--- src/rtl/halt_pkg.sv ---
// rtl/halt_pkg.sv - shared state, cause encodings and default HALT opcode for the halt interface
package halt_pkg;

  typedef enum logic [2:0] {
    ST_IDLE   = 3'd0,
    ST_RUN    = 3'd1,
    ST_DRAIN  = 3'd2,
    ST_REQ    = 3'd3,
    ST_HALTED = 3'd4
  } state_t;

  typedef enum logic [1:0] {
    CAUSE_NONE    = 2'b00,
    CAUSE_OPCODE  = 2'b01,
    CAUSE_DEBUG   = 2'b10,
    CAUSE_TIMEOUT = 2'b11
  } cause_t;

  // Shared with the decoder so both sides agree on the HALT encoding.
  localparam logic [3:0] HALT_OPCODE_DEFAULT = 4'hF;

endpackage

--- src/rtl/sat_counter.sv ---
// rtl/sat_counter.sv - up-counter with synchronous clear that holds at all-ones
module sat_counter #(
  parameter int W = 32
) (
  input  logic         clk,
  input  logic         rst_n,
  input  logic         clr,
  input  logic         en,
  output logic [W-1:0] count
);

  always_ff @(posedge clk or negedge rst_n) begin
    if (!rst_n) begin
      count <= '0;
    end else if (clr) begin
      count <= '0;
    end else if (en && (count != {W{1'b1}})) begin
      count <= count + W'(1);
    end
  end

endmodule

--- src/rtl/halt_controller.sv ---
// rtl/halt_controller.sv - halt initiator: stall fetch, drain, request halt; HALT_TIMEOUT_EN adds a REQ timeout
module halt_controller
  import halt_pkg::*;
#(
  parameter int                    OPCODE_W     = 4,
  parameter logic [OPCODE_W-1:0]   HALT_OPCODE  = OPCODE_W'(HALT_OPCODE_DEFAULT),
  parameter int                    DRAIN_CYCLES = 3,
  parameter int                    CNT_W        = 32,
  parameter int                    TIMEOUT      = 64
) (
  input  logic                clk,
  input  logic                rst_n,
  input  logic                start,
  input  logic                instr_valid,
  input  logic [OPCODE_W-1:0] instr_opcode,
  input  logic                dbg_halt_req,
  input  logic                program_halted,
  output logic                fetch_en,
  output logic                halt_signal,
  output logic                running,
  output logic [1:0]          halt_cause,
  output logic [CNT_W-1:0]    run_cycles
);

  if (DRAIN_CYCLES < 1 || DRAIN_CYCLES > 15 || TIMEOUT < 1) begin : g_param_check
    $error("halt_controller: DRAIN_CYCLES must be 1..15 and TIMEOUT >= 1");
  end

  localparam logic [3:0] DRAIN_INIT = 4'(DRAIN_CYCLES - 1);

  state_t     state;
  cause_t     cause_q;
  logic [3:0] drain_cnt;
  logic       halt_op;

  assign halt_op    = instr_valid && (instr_opcode == HALT_OPCODE);
  assign halt_cause = cause_q;

  // Cleared only on a cold start from IDLE; a resume from HALTED keeps counting.
  sat_counter #(.W(CNT_W)) u_run_cnt (
    .clk   (clk),
    .rst_n (rst_n),
    .clr   ((state == ST_IDLE) && start),
    .en    (state == ST_RUN),
    .count (run_cycles)
  );

`ifdef HALT_TIMEOUT_EN
  localparam int TMO_W = $clog2(TIMEOUT + 1);

  logic [TMO_W-1:0] tmo_count;
  logic             tmo_hit;

  // Held at zero outside REQ, so it restarts on every REQ entry.
  sat_counter #(.W(TMO_W)) u_tmo_cnt (
    .clk   (clk),
    .rst_n (rst_n),
    .clr   (state != ST_REQ),
    .en    (state == ST_REQ),
    .count (tmo_count)
  );

  assign tmo_hit = (tmo_count == TMO_W'(TIMEOUT - 1));
`endif

  always_ff @(posedge clk or negedge rst_n) begin
    if (!rst_n) begin
      state       <= ST_IDLE;
      fetch_en    <= 1'b0;
      halt_signal <= 1'b0;
      running     <= 1'b0;
      cause_q     <= CAUSE_NONE;
      drain_cnt   <= '0;
    end else begin
      case (state)
        ST_IDLE, ST_HALTED: begin
          if (start) begin
            state    <= ST_RUN;
            fetch_en <= 1'b1;
            running  <= 1'b1;
            cause_q  <= CAUSE_NONE;
          end
        end

        ST_RUN: begin
          // The HALT opcode takes precedence over a simultaneous debug request.
          if (halt_op || dbg_halt_req) begin
            state     <= ST_DRAIN;
            fetch_en  <= 1'b0;
            running   <= 1'b0;
            drain_cnt <= DRAIN_INIT;
            cause_q   <= halt_op ? CAUSE_OPCODE : CAUSE_DEBUG;
          end
        end

        ST_DRAIN: begin
          if (drain_cnt == 4'd0) begin
            state       <= ST_REQ;
            halt_signal <= 1'b1;
          end else begin
            drain_cnt <= drain_cnt - 4'd1;
          end
        end

        ST_REQ: begin
          if (program_halted) begin
            state       <= ST_HALTED;
            halt_signal <= 1'b0;
          end
`ifdef HALT_TIMEOUT_EN
          else if (tmo_hit) begin
            state       <= ST_HALTED;
            halt_signal <= 1'b0;
            cause_q     <= CAUSE_TIMEOUT;
          end
`endif
        end

        default: begin
          state       <= ST_IDLE;
          fetch_en    <= 1'b0;
          halt_signal <= 1'b0;
          running     <= 1'b0;
          cause_q     <= CAUSE_NONE;
          drain_cnt   <= '0;
        end
      endcase
    end
  end

endmodule

--- config.mk ---
export PLATFORM = asap7
export DESIGN_NAME = halt_controller
export DESIGN_NICKNAME = d
export VERILOG_FILES = /design/src/rtl/halt_pkg.sv /design/src/rtl/sat_counter.sv /design/src/rtl/halt_controller.sv
export SDC_FILE = /design/constraint.sdc
export NUM_CORES = 1
export LEC_CHECK = 0
export ABC_AREA = 1
export ABC_CLOCK_PERIOD_IN_PS = 750
export BUFFER_PORTS_ARGS = -buffer_cell BUFx4_ASAP7_75t_R
export CAP_MARGIN = 20
export CORE_ASPECT_RATIO = 1.1
export CORE_MARGIN = 3
export CORE_UTILIZATION = 48
export CORNER = TC
export DETAILED_ROUTE_END_ITERATION = 6
export PLACE_DENSITY = 0.69
export SLEW_MARGIN = 10
export SYNTH_ARGS = -nofsm -noshare
export SYNTH_HDL_FRONTEND = slang
export SYNTH_SLANG_ARGS = --single-unit
--- constraint.sdc ---
# times in ps, capacitances in fF
create_clock -name clk -period 750 [get_ports clk]
set_input_delay 150 -clock clk [delete_from_list [all_inputs] [get_ports clk]]
set_output_delay 150 -clock clk [all_outputs]
set_load 2 [all_outputs]
==> results of run 1 <==
==> registers in the layout, summed over array words and instances, names as in the netlist <==
register         flops
drain_cnt            4
u_run_cnt.count     32
state                3
halt_cause           2
halt_signal          1
running              1
==> cell usage after synthesis (all sizes together) <==
master,n
XOR2,10
OR2,2
OR3,4
BUF,12
OA21,7
AND2,3
DFFASRHQN,43
NOR2,65
XNOR2,1
INV,62
TIEHI,1
AOI21,10
AO21,6
NOR3,7
AOI22,1
AND3,7
NAND3,29
OAI21,50
NAND2,83
==> worst max-delay path, stage by stage, from the launching register on <==
cell and delay [ps]:
DFFASRHQNx1 93, NOR2x2 31, NAND2x2 31, NOR2x2 30, NAND2x2 37, OAI21x1 22, BUFx3 55, INVx2 68
NAND2x1 22, OAI21x1 12
==> logic make-up after synthesis <==
family                 count (synthesis)
AND/OR/NAND/NOR                      200
AO/OA/AOI/OAI                         74
buffers and inverters                 74
flip-flops                            43
XOR/XNOR                              11
other                                  1
==> power groups by stage <==
stage                     Combinational, mW  Clock, mW  Sequential [mW]
after floorplan                       0.191          0            0.112
after global placement                0.220          0            0.120
after detailed placement              0.222          0            0.120
after CTS                             0.223     0.0342            0.118
after global routing                  0.231     0.0357            0.120
final                                 0.219     0.0332            0.117
==> layout make-up <==
type / instances / area, um^2
Fill cell: 612 / 43.7
Multi-Input combinational cell: 285 / 30.6
Sequential cell: 43 / 16.3
Timing Repair Buffer: 48 / 4.87
Inverter: 62 / 2.74
Tap cell: 78 / 2.27
Tie cell: 43 / 1.88
Clock buffer: 5 / 0.365
Clock inverter: 3 / 0.233
==> stage by stage <==
step	instances	utilization (%)
final	567	57.5
after global routing	567	57.5
after CTS	567	57.5
after detailed placement	559	57.0
after global placement	559	57.0
after floorplan	445	-
==> final timing paths <==
kind	start	to	slack [ps]	depth (start not counted)
worst max register to register	u_run_cnt.count[0]	u_run_cnt.count[16]	313	9
max in group asynchronous	rst_n	u_run_cnt.count[18]	613	1
min in group asynchronous	rst_n	u_run_cnt.count[28]	102	1
worst min-delay path	running	running	54	1
worst min register to register	running	running	54	1
worst max-delay path	u_run_cnt.count[0]	u_run_cnt.count[16]	313	9
==> placed cells by master (no fill, tap or decap) <==
master       instances
AND2x2               3
AND3x1               7
AO21x1               6
AOI21x1             10
AOI22x1              1
BUFx2                5
BUFx3                2
BUFx4               46
DFFASRHQNx1         43
INVx1               60
INVx2                2
INVx3                2
INVx4                1
NAND2x1             80
NAND2x2              3
NAND3x1             29
NOR2x1              63
NOR2x2               2
NOR3x1               7
OA21x2               7
OAI21x1             50
OR2x2                2
OR3x1                4
TIEHIx1             43
XNOR2x2              1
XOR2x2              10
==> layer usage <==
layer / track usage, % / routed length (um) / vias to the layer above
M1: - / - / 1382
M7: 0 / 0 / -
M5: 1.44 / 42 / 0
M3: 9.88 / 514 / 145
M4: 2.05 / 97 / 34
M6: 0 / 0 / 0
M2: 10.3 / 402 / 1887
==> impl_metrics.csv, run 1 <==
group,metric,value,unit
status,status,"completed",
timing,setup_viol,0,
min_path,holdCritPathClass,"flip-flop to flip-flop",
yosys,synthAdderAreaFrac,0,%
worst_setup_path,start_kind,"flip-flop",
route,remaining_drc_errors,0,
global_route,grt_usage,4.88,%
cts,cts_htree_levels,2,
timing,finalSetupTns,0,ps
yosys,synth_area_per_cell,0.127,um^2
power_and_ir_drop,p_total,0.370,mW
cts,cts_setup_buffers,0,
power_and_ir_drop,p_switching,0.192,mW
power_and_ir_drop,power_leakage,43.0,nW
cts,ctsLongestPathBuffers,2,
floorplanning,start_util,49.6,%
finish,final_cell_area,59.2,um^2
timing,relSlewSlack,51.0,%
yosys,synth.top_cells.by_area,"DFFASRHQNx1, NAND2x1, OAI21x1",
global_route,grt_pass1_wl,1.68,mm
worst_setup_path,arrival,475,ps
timing,drv_slew,0,
finish,drive_gt1_share,17.6,%
yosys,syn_area,51.0,um^2
place,routabilityCongestion,0.588,
timing,rsz0062_at_grt,"false",
power_and_ir_drop,cellInternalPower,0.177,mW
timing,min_period,437,ps
floorplanning,core_area,103,um^2
job,cap_violations,0,
route,vias,3448,
global_route,overflow,0,
power_and_ir_drop,clkPwrFrac,9.0,%
yosys,synth_comb_area_leader,"simple AND/OR/NAND/NOR gates",
timing,fmax,2.29,GHz
timing,holdWs,54.3,ps
route,wl,1.06,mm
cts,cts_tree,"built",
yosys,seq_area_frac_synth,31.9,%
global_route,grt_pass1_vias,3389,
place,pre_cts_slack,278,ps
floorplanning,die_area,266,um^2
floorplanning,die_w,15.8,um
finish,fin_nets,498,
cts,cts_buffers,5,
cts,clk_latency,59,ps
cts,cts-root-buf,"BUFx2",
timing,clock_skew,6.09,ps
timing,setup_slack,313,ps
route,drt_iter0_markers,32,
yosys,ys_warn_count,1,
power_and_ir_drop,power_frac_seq,31.7,%
yosys,synth-compound-area-share,16.4,%
floorplanning,placementRows,39,
finish,antenna_cells,0,
cts,cts-resized-gates,0,
timing,fin_crit_sh,58.3,%
power_and_ir_drop,ir_drop,2.24,mV
place,dp_hpwl,858,um
power_and_ir_drop,combinationalPowerShare,59.3,%
floorplanning,num_io_pins,47,
place,place_area,58.6,um^2
finish,areaGrowthSynthToFinish,16.1,%
yosys,ys_ff_latch,43,
worst_setup_path,path_max_fanout,20,
yosys,yosysUniqueCellTypes,25,
timing,tightest_slew,157,ps
yosys,synthCells,403,
yosys,synth-xor-area-share,3.46,%
worst_setup_path,worstPathRequired,788,ps
power_and_ir_drop,power_density,6240,nW/um^2
floorplanning,fp.dieH,16.8,um
global_route,grt_max_degree,44,
worst_setup_path,worstSetupPathType,"flip-flop to flip-flop",
route,firstDrtPassIters,2,
timing,hold_viol_final,0,
cts,postCtsHoldBufs,0,
yosys,yosys.area.top_type,"DFFASRHQNx1",
yosys,synth_top_cell_area_share,31.9,%
route,routed_via_density,6.08,
power_and_ir_drop,switching_share,52.0,%
place,io_buffers,46,
cts,cts.sinks,43,
cts,path_clk_slew,44,ps
route,detail_route.wl_per_cell,1.86,um
worst_setup_path,crit_path_end_kind,"flip-flop",
route,ant_nets,0,
yosys,yosys.area_share.simple,40.0,%
No activity file was read; power rests on OpenSTA's default activity.
==> run 2: changes to the inputs <==
--- a/config.mk
+++ b/config.mk
@@ -5,8 +5,8 @@
 export SDC_FILE = /design/constraint.sdc
 export NUM_CORES = 1
 export LEC_CHECK = 0
-export ABC_AREA = 1
-export ABC_CLOCK_PERIOD_IN_PS = 750
+export ABC_AREA = 0
+export ABC_CLOCK_PERIOD_IN_PS = 430
 export BUFFER_PORTS_ARGS = -buffer_cell BUFx4_ASAP7_75t_R
 export CAP_MARGIN = 20
 export CORE_ASPECT_RATIO = 1.1
@@ -14,7 +14,7 @@
 export CORE_UTILIZATION = 48
 export CORNER = TC
 export DETAILED_ROUTE_END_ITERATION = 6
-export PLACE_DENSITY = 0.69
+export PLACE_DENSITY = 0.71
 export SLEW_MARGIN = 10
 export SYNTH_ARGS = -nofsm -noshare
 export SYNTH_HDL_FRONTEND = slang
==> constraint.sdc (replaced) <==
# times in ps, capacitances in fF
create_clock -name clk -period 430 [get_ports clk]
set_input_delay 86 -clock clk [delete_from_list [all_inputs] [get_ports clk]]
set_output_delay 86 -clock clk [all_outputs]
set_load 2 [all_outputs]
==> run 2 against run 1 <==
Net effect: non-clock buffer count is 4 higher; utilization increased by 3.9 points; worst hold slack got worse by 16 ps; highest routed layer unchanged.
==> impl_metrics.csv, run 2 <==
group,metric,value,unit
status,status,"completed",
yosys,synth_top_cell_area_share,44.6,%
timing,finalSetupTns,0,ps
finish,fin_nets,363,
yosys,synthCells,264,
yosys,syn_area,36.5,um^2
timing,hold_viol_final,0,
yosys,ys_warn_count,1,
route,drt_iter0_markers,100,
place,dp_hpwl,655,um
worst_setup_path,arrival,421,ps
yosys,synth.most_common_cell,"INVx1",
floorplanning,placementRows,33,
finish,areaGrowthSynthToFinish,23.9,%
worst_setup_path,crit_path_end_kind,"flip-flop",
worst_setup_path,path_max_fanout,13,
worst_setup_path,reg2reg_slack,43,ps
floorplanning,core_area,73.6,um^2
finish,nFillCells,413,
yosys,yosysUniqueCellTypes,29,
global_route,overflow,0,
finish,reg_top3,"u_run_cnt.count: 32 flops, drain_cnt: 4 flops, state: 3 flops",
timing,clock_skew,5.54,ps
timing,drv_slew,0,
yosys,synth_area_per_cell,0.138,um^2
timing,setup_viol,0,
route,top_layer,"M5",
power_and_ir_drop,p_total,0.394,mW
min_path,holdCritPathClass,"input pin to async pin",
global_route,grt_usage,4.58,%
yosys,synth.top_cells.by_area,"DFFASRHQNx1, INVx1, OR4x1",
worst_setup_path,crit_start,"u_run_cnt.count[0]",
cts,cts-resized-gates,0,
yosys,ys_ff_latch,43,
yosys,yosys-top-cells-count,"INVx1, DFFASRHQNx1, AO21x1, OR4x1, OR3x1",
worst_setup_path,start_kind,"flip-flop",
route,remaining_drc_errors,0,
route,vias,2788,
timing,rsz0062_at_grt,"false",
global_route,grt_max_degree,44,
finish,drive_gt1_share,26.9,%
yosys,postSynth.asyncResetShare,100,%
route,wl,836,um
worst_setup_path,reg2reg_depth,7,
power_and_ir_drop,power_density,8720,nW/um^2
route,firstDrtPassIters,4,
cts,cts_tree,"built",
yosys,synth-main-ff-cell,"DFFASRHQNx1",
global_route,grt_pass1_wl,1.31,mm
finish,top_register,"u_run_cnt.count",
timing,fin_crit_sh,90.0,%
cts,clk_latency,55,ps
finish,antenna_cells,0,
place,io_buffers,46,
floorplanning,num_io_pins,47,
job,cap_violations,0,
worst_setup_path,worstPathRequired,464,ps
route,route.m4.wl,79,um
floorplanning,die_w,14.3,um
finish,layout.cells.most_common,"BUFx4",
worst_setup_path,rr_startpoint,"u_run_cnt.count[0]",
timing,tightest_slew,142,ps
route,detail_route.wl_per_cell,2.00,um
timing,relSlewSlack,55.5,%
cts,cts-root-buf,"BUFx2",
power_and_ir_drop,ir_drop,2.58,mV
worst_setup_path,reg2reg_to,"u_run_cnt.count[18]",
cts,cts_htree_levels,2,
yosys,seq_area_frac_synth,44.6,%
route,ant_nets,0,
floorplanning,die_area,217,um^2
finish,final_util,61.5,%
floorplanning,fp.dieH,15.2,um
power_and_ir_drop,power_leakage,35.0,nW
cts,cts.sinks,43,
timing,min_period,387,ps
timing,fmax,2.58,GHz
cts,ctsLongestPathBuffers,2,
cts,path_clk_slew,37,ps
route,m2_length,303,um
cts,cts_buffers,5,
finish,largest_reg_flops,32,
global_route,grt_pass1_vias,2566,
route,m3_length,422,um
worst_setup_path,worstSetupPathType,"flip-flop to flip-flop",
finish,final_cell_mix,"BUFx4, INVx1, DFFASRHQNx1, TIEHIx1",
cts,cts_setup_buffers,0,
route,routed_via_density,6.65,
place,routabilityCongestion,0.558,
yosys,yosys.area.top_type,"DFFASRHQNx1",
floorplanning,start_util,49.6,%
worst_setup_path,crit_end,"u_run_cnt.count[18]",
cts,postCtsHoldBufs,0,
[run 2: cell types whose count changed in the layout (fill, tap and decap cells not counted), moves of 13 or more]
cell     before  now
NAND3x1      29    0
OR4x1         0   17
NOR2x1       63   14
INVx1        60   44
NAND2x1      80    7
OA211x2       0   13
OAI21x1      50   13
[run 2: worst max-delay path, cell delays in order (launching register included)]
cell	delay (ps)
DFFASRHQNx1	86
OR4x2	64
OR2x2	37
OR4x1	45
BUFx3	31
OA21x2	45
AND5x1	40
AOI211x1	16
[run 2: worst min path at each step]
stage                       from                  end  slack (ps)  depth (start not counted)
finish                     rst_n  u_run_cnt.count[19]          38                          1
global route               rst_n  u_run_cnt.count[24]          35                          1
CTS                        rst_n  u_run_cnt.count[24]          45                          1
detailed placement  drain_cnt[3]         drain_cnt[3]          61                          1
global placement    drain_cnt[3]         drain_cnt[3]          61                          1
floorplan           drain_cnt[3]         drain_cnt[3]          59                          1
[run 2: kinds of logic (layout without fill, tap and decap cells)]
logic type / count (synthesis) / in the layout / share of synthesized area, %
flops: 43 / 43 / 44.6
simple gates: 92 / 92 / 24.3
other cells: 1 / 43 / 0.120
xor+xnor: 4 / 4 / 1.76
buf+inv: 56 / 103 / 8.02
compound gates: 68 / 68 / 21.1
[run 2: area by class of cell]
class                      count  area, um^2  share of cell area (%)
tap                           66        1.92                    4.25
tie                           43        1.88                    4.16
inverter                      44        1.92                    4.25
clock buffer                   7       0.744                    1.64
timing repair buffer          52        5.22                    11.5
sequential                    43        16.3                    36.0
multi-input combinational    164        17.3                    38.1
[run 2: power breakdown]
part           internal (mW)  switching (mW)  total, mW
Sequential             0.106          0.0271      0.133
Combinational         0.0861           0.109      0.195
Clock                 0.0294          0.0369     0.0663
Total                  0.222           0.173      0.394
[run 2: metrics by stage]
step,cell area [um^2],setup slack (ps),hold slack [ps],std cells
finish,45.3,42.9,38.5,419
global route,45.3,36.0,35.2,419
CTS,45.3,46.6,44.7,419
detailed placement,44.5,50.5,61.2,412
global placement,44.5,56.1,61.3,412
floorplan,38.4,78.3,59.3,306
[run 2: routing by layer]
| layer | up-vias | GRT usage [%] |
|---|---|---|
| M6 | 0 | 0 |
| M3 | 148 | 9.40 |
| M4 | 28 | 1.91 |
| M5 | 0 | 1.48 |
| M2 | 1544 | 9.38 |
| M7 | - | 0 |
| M1 | 1068 | - |
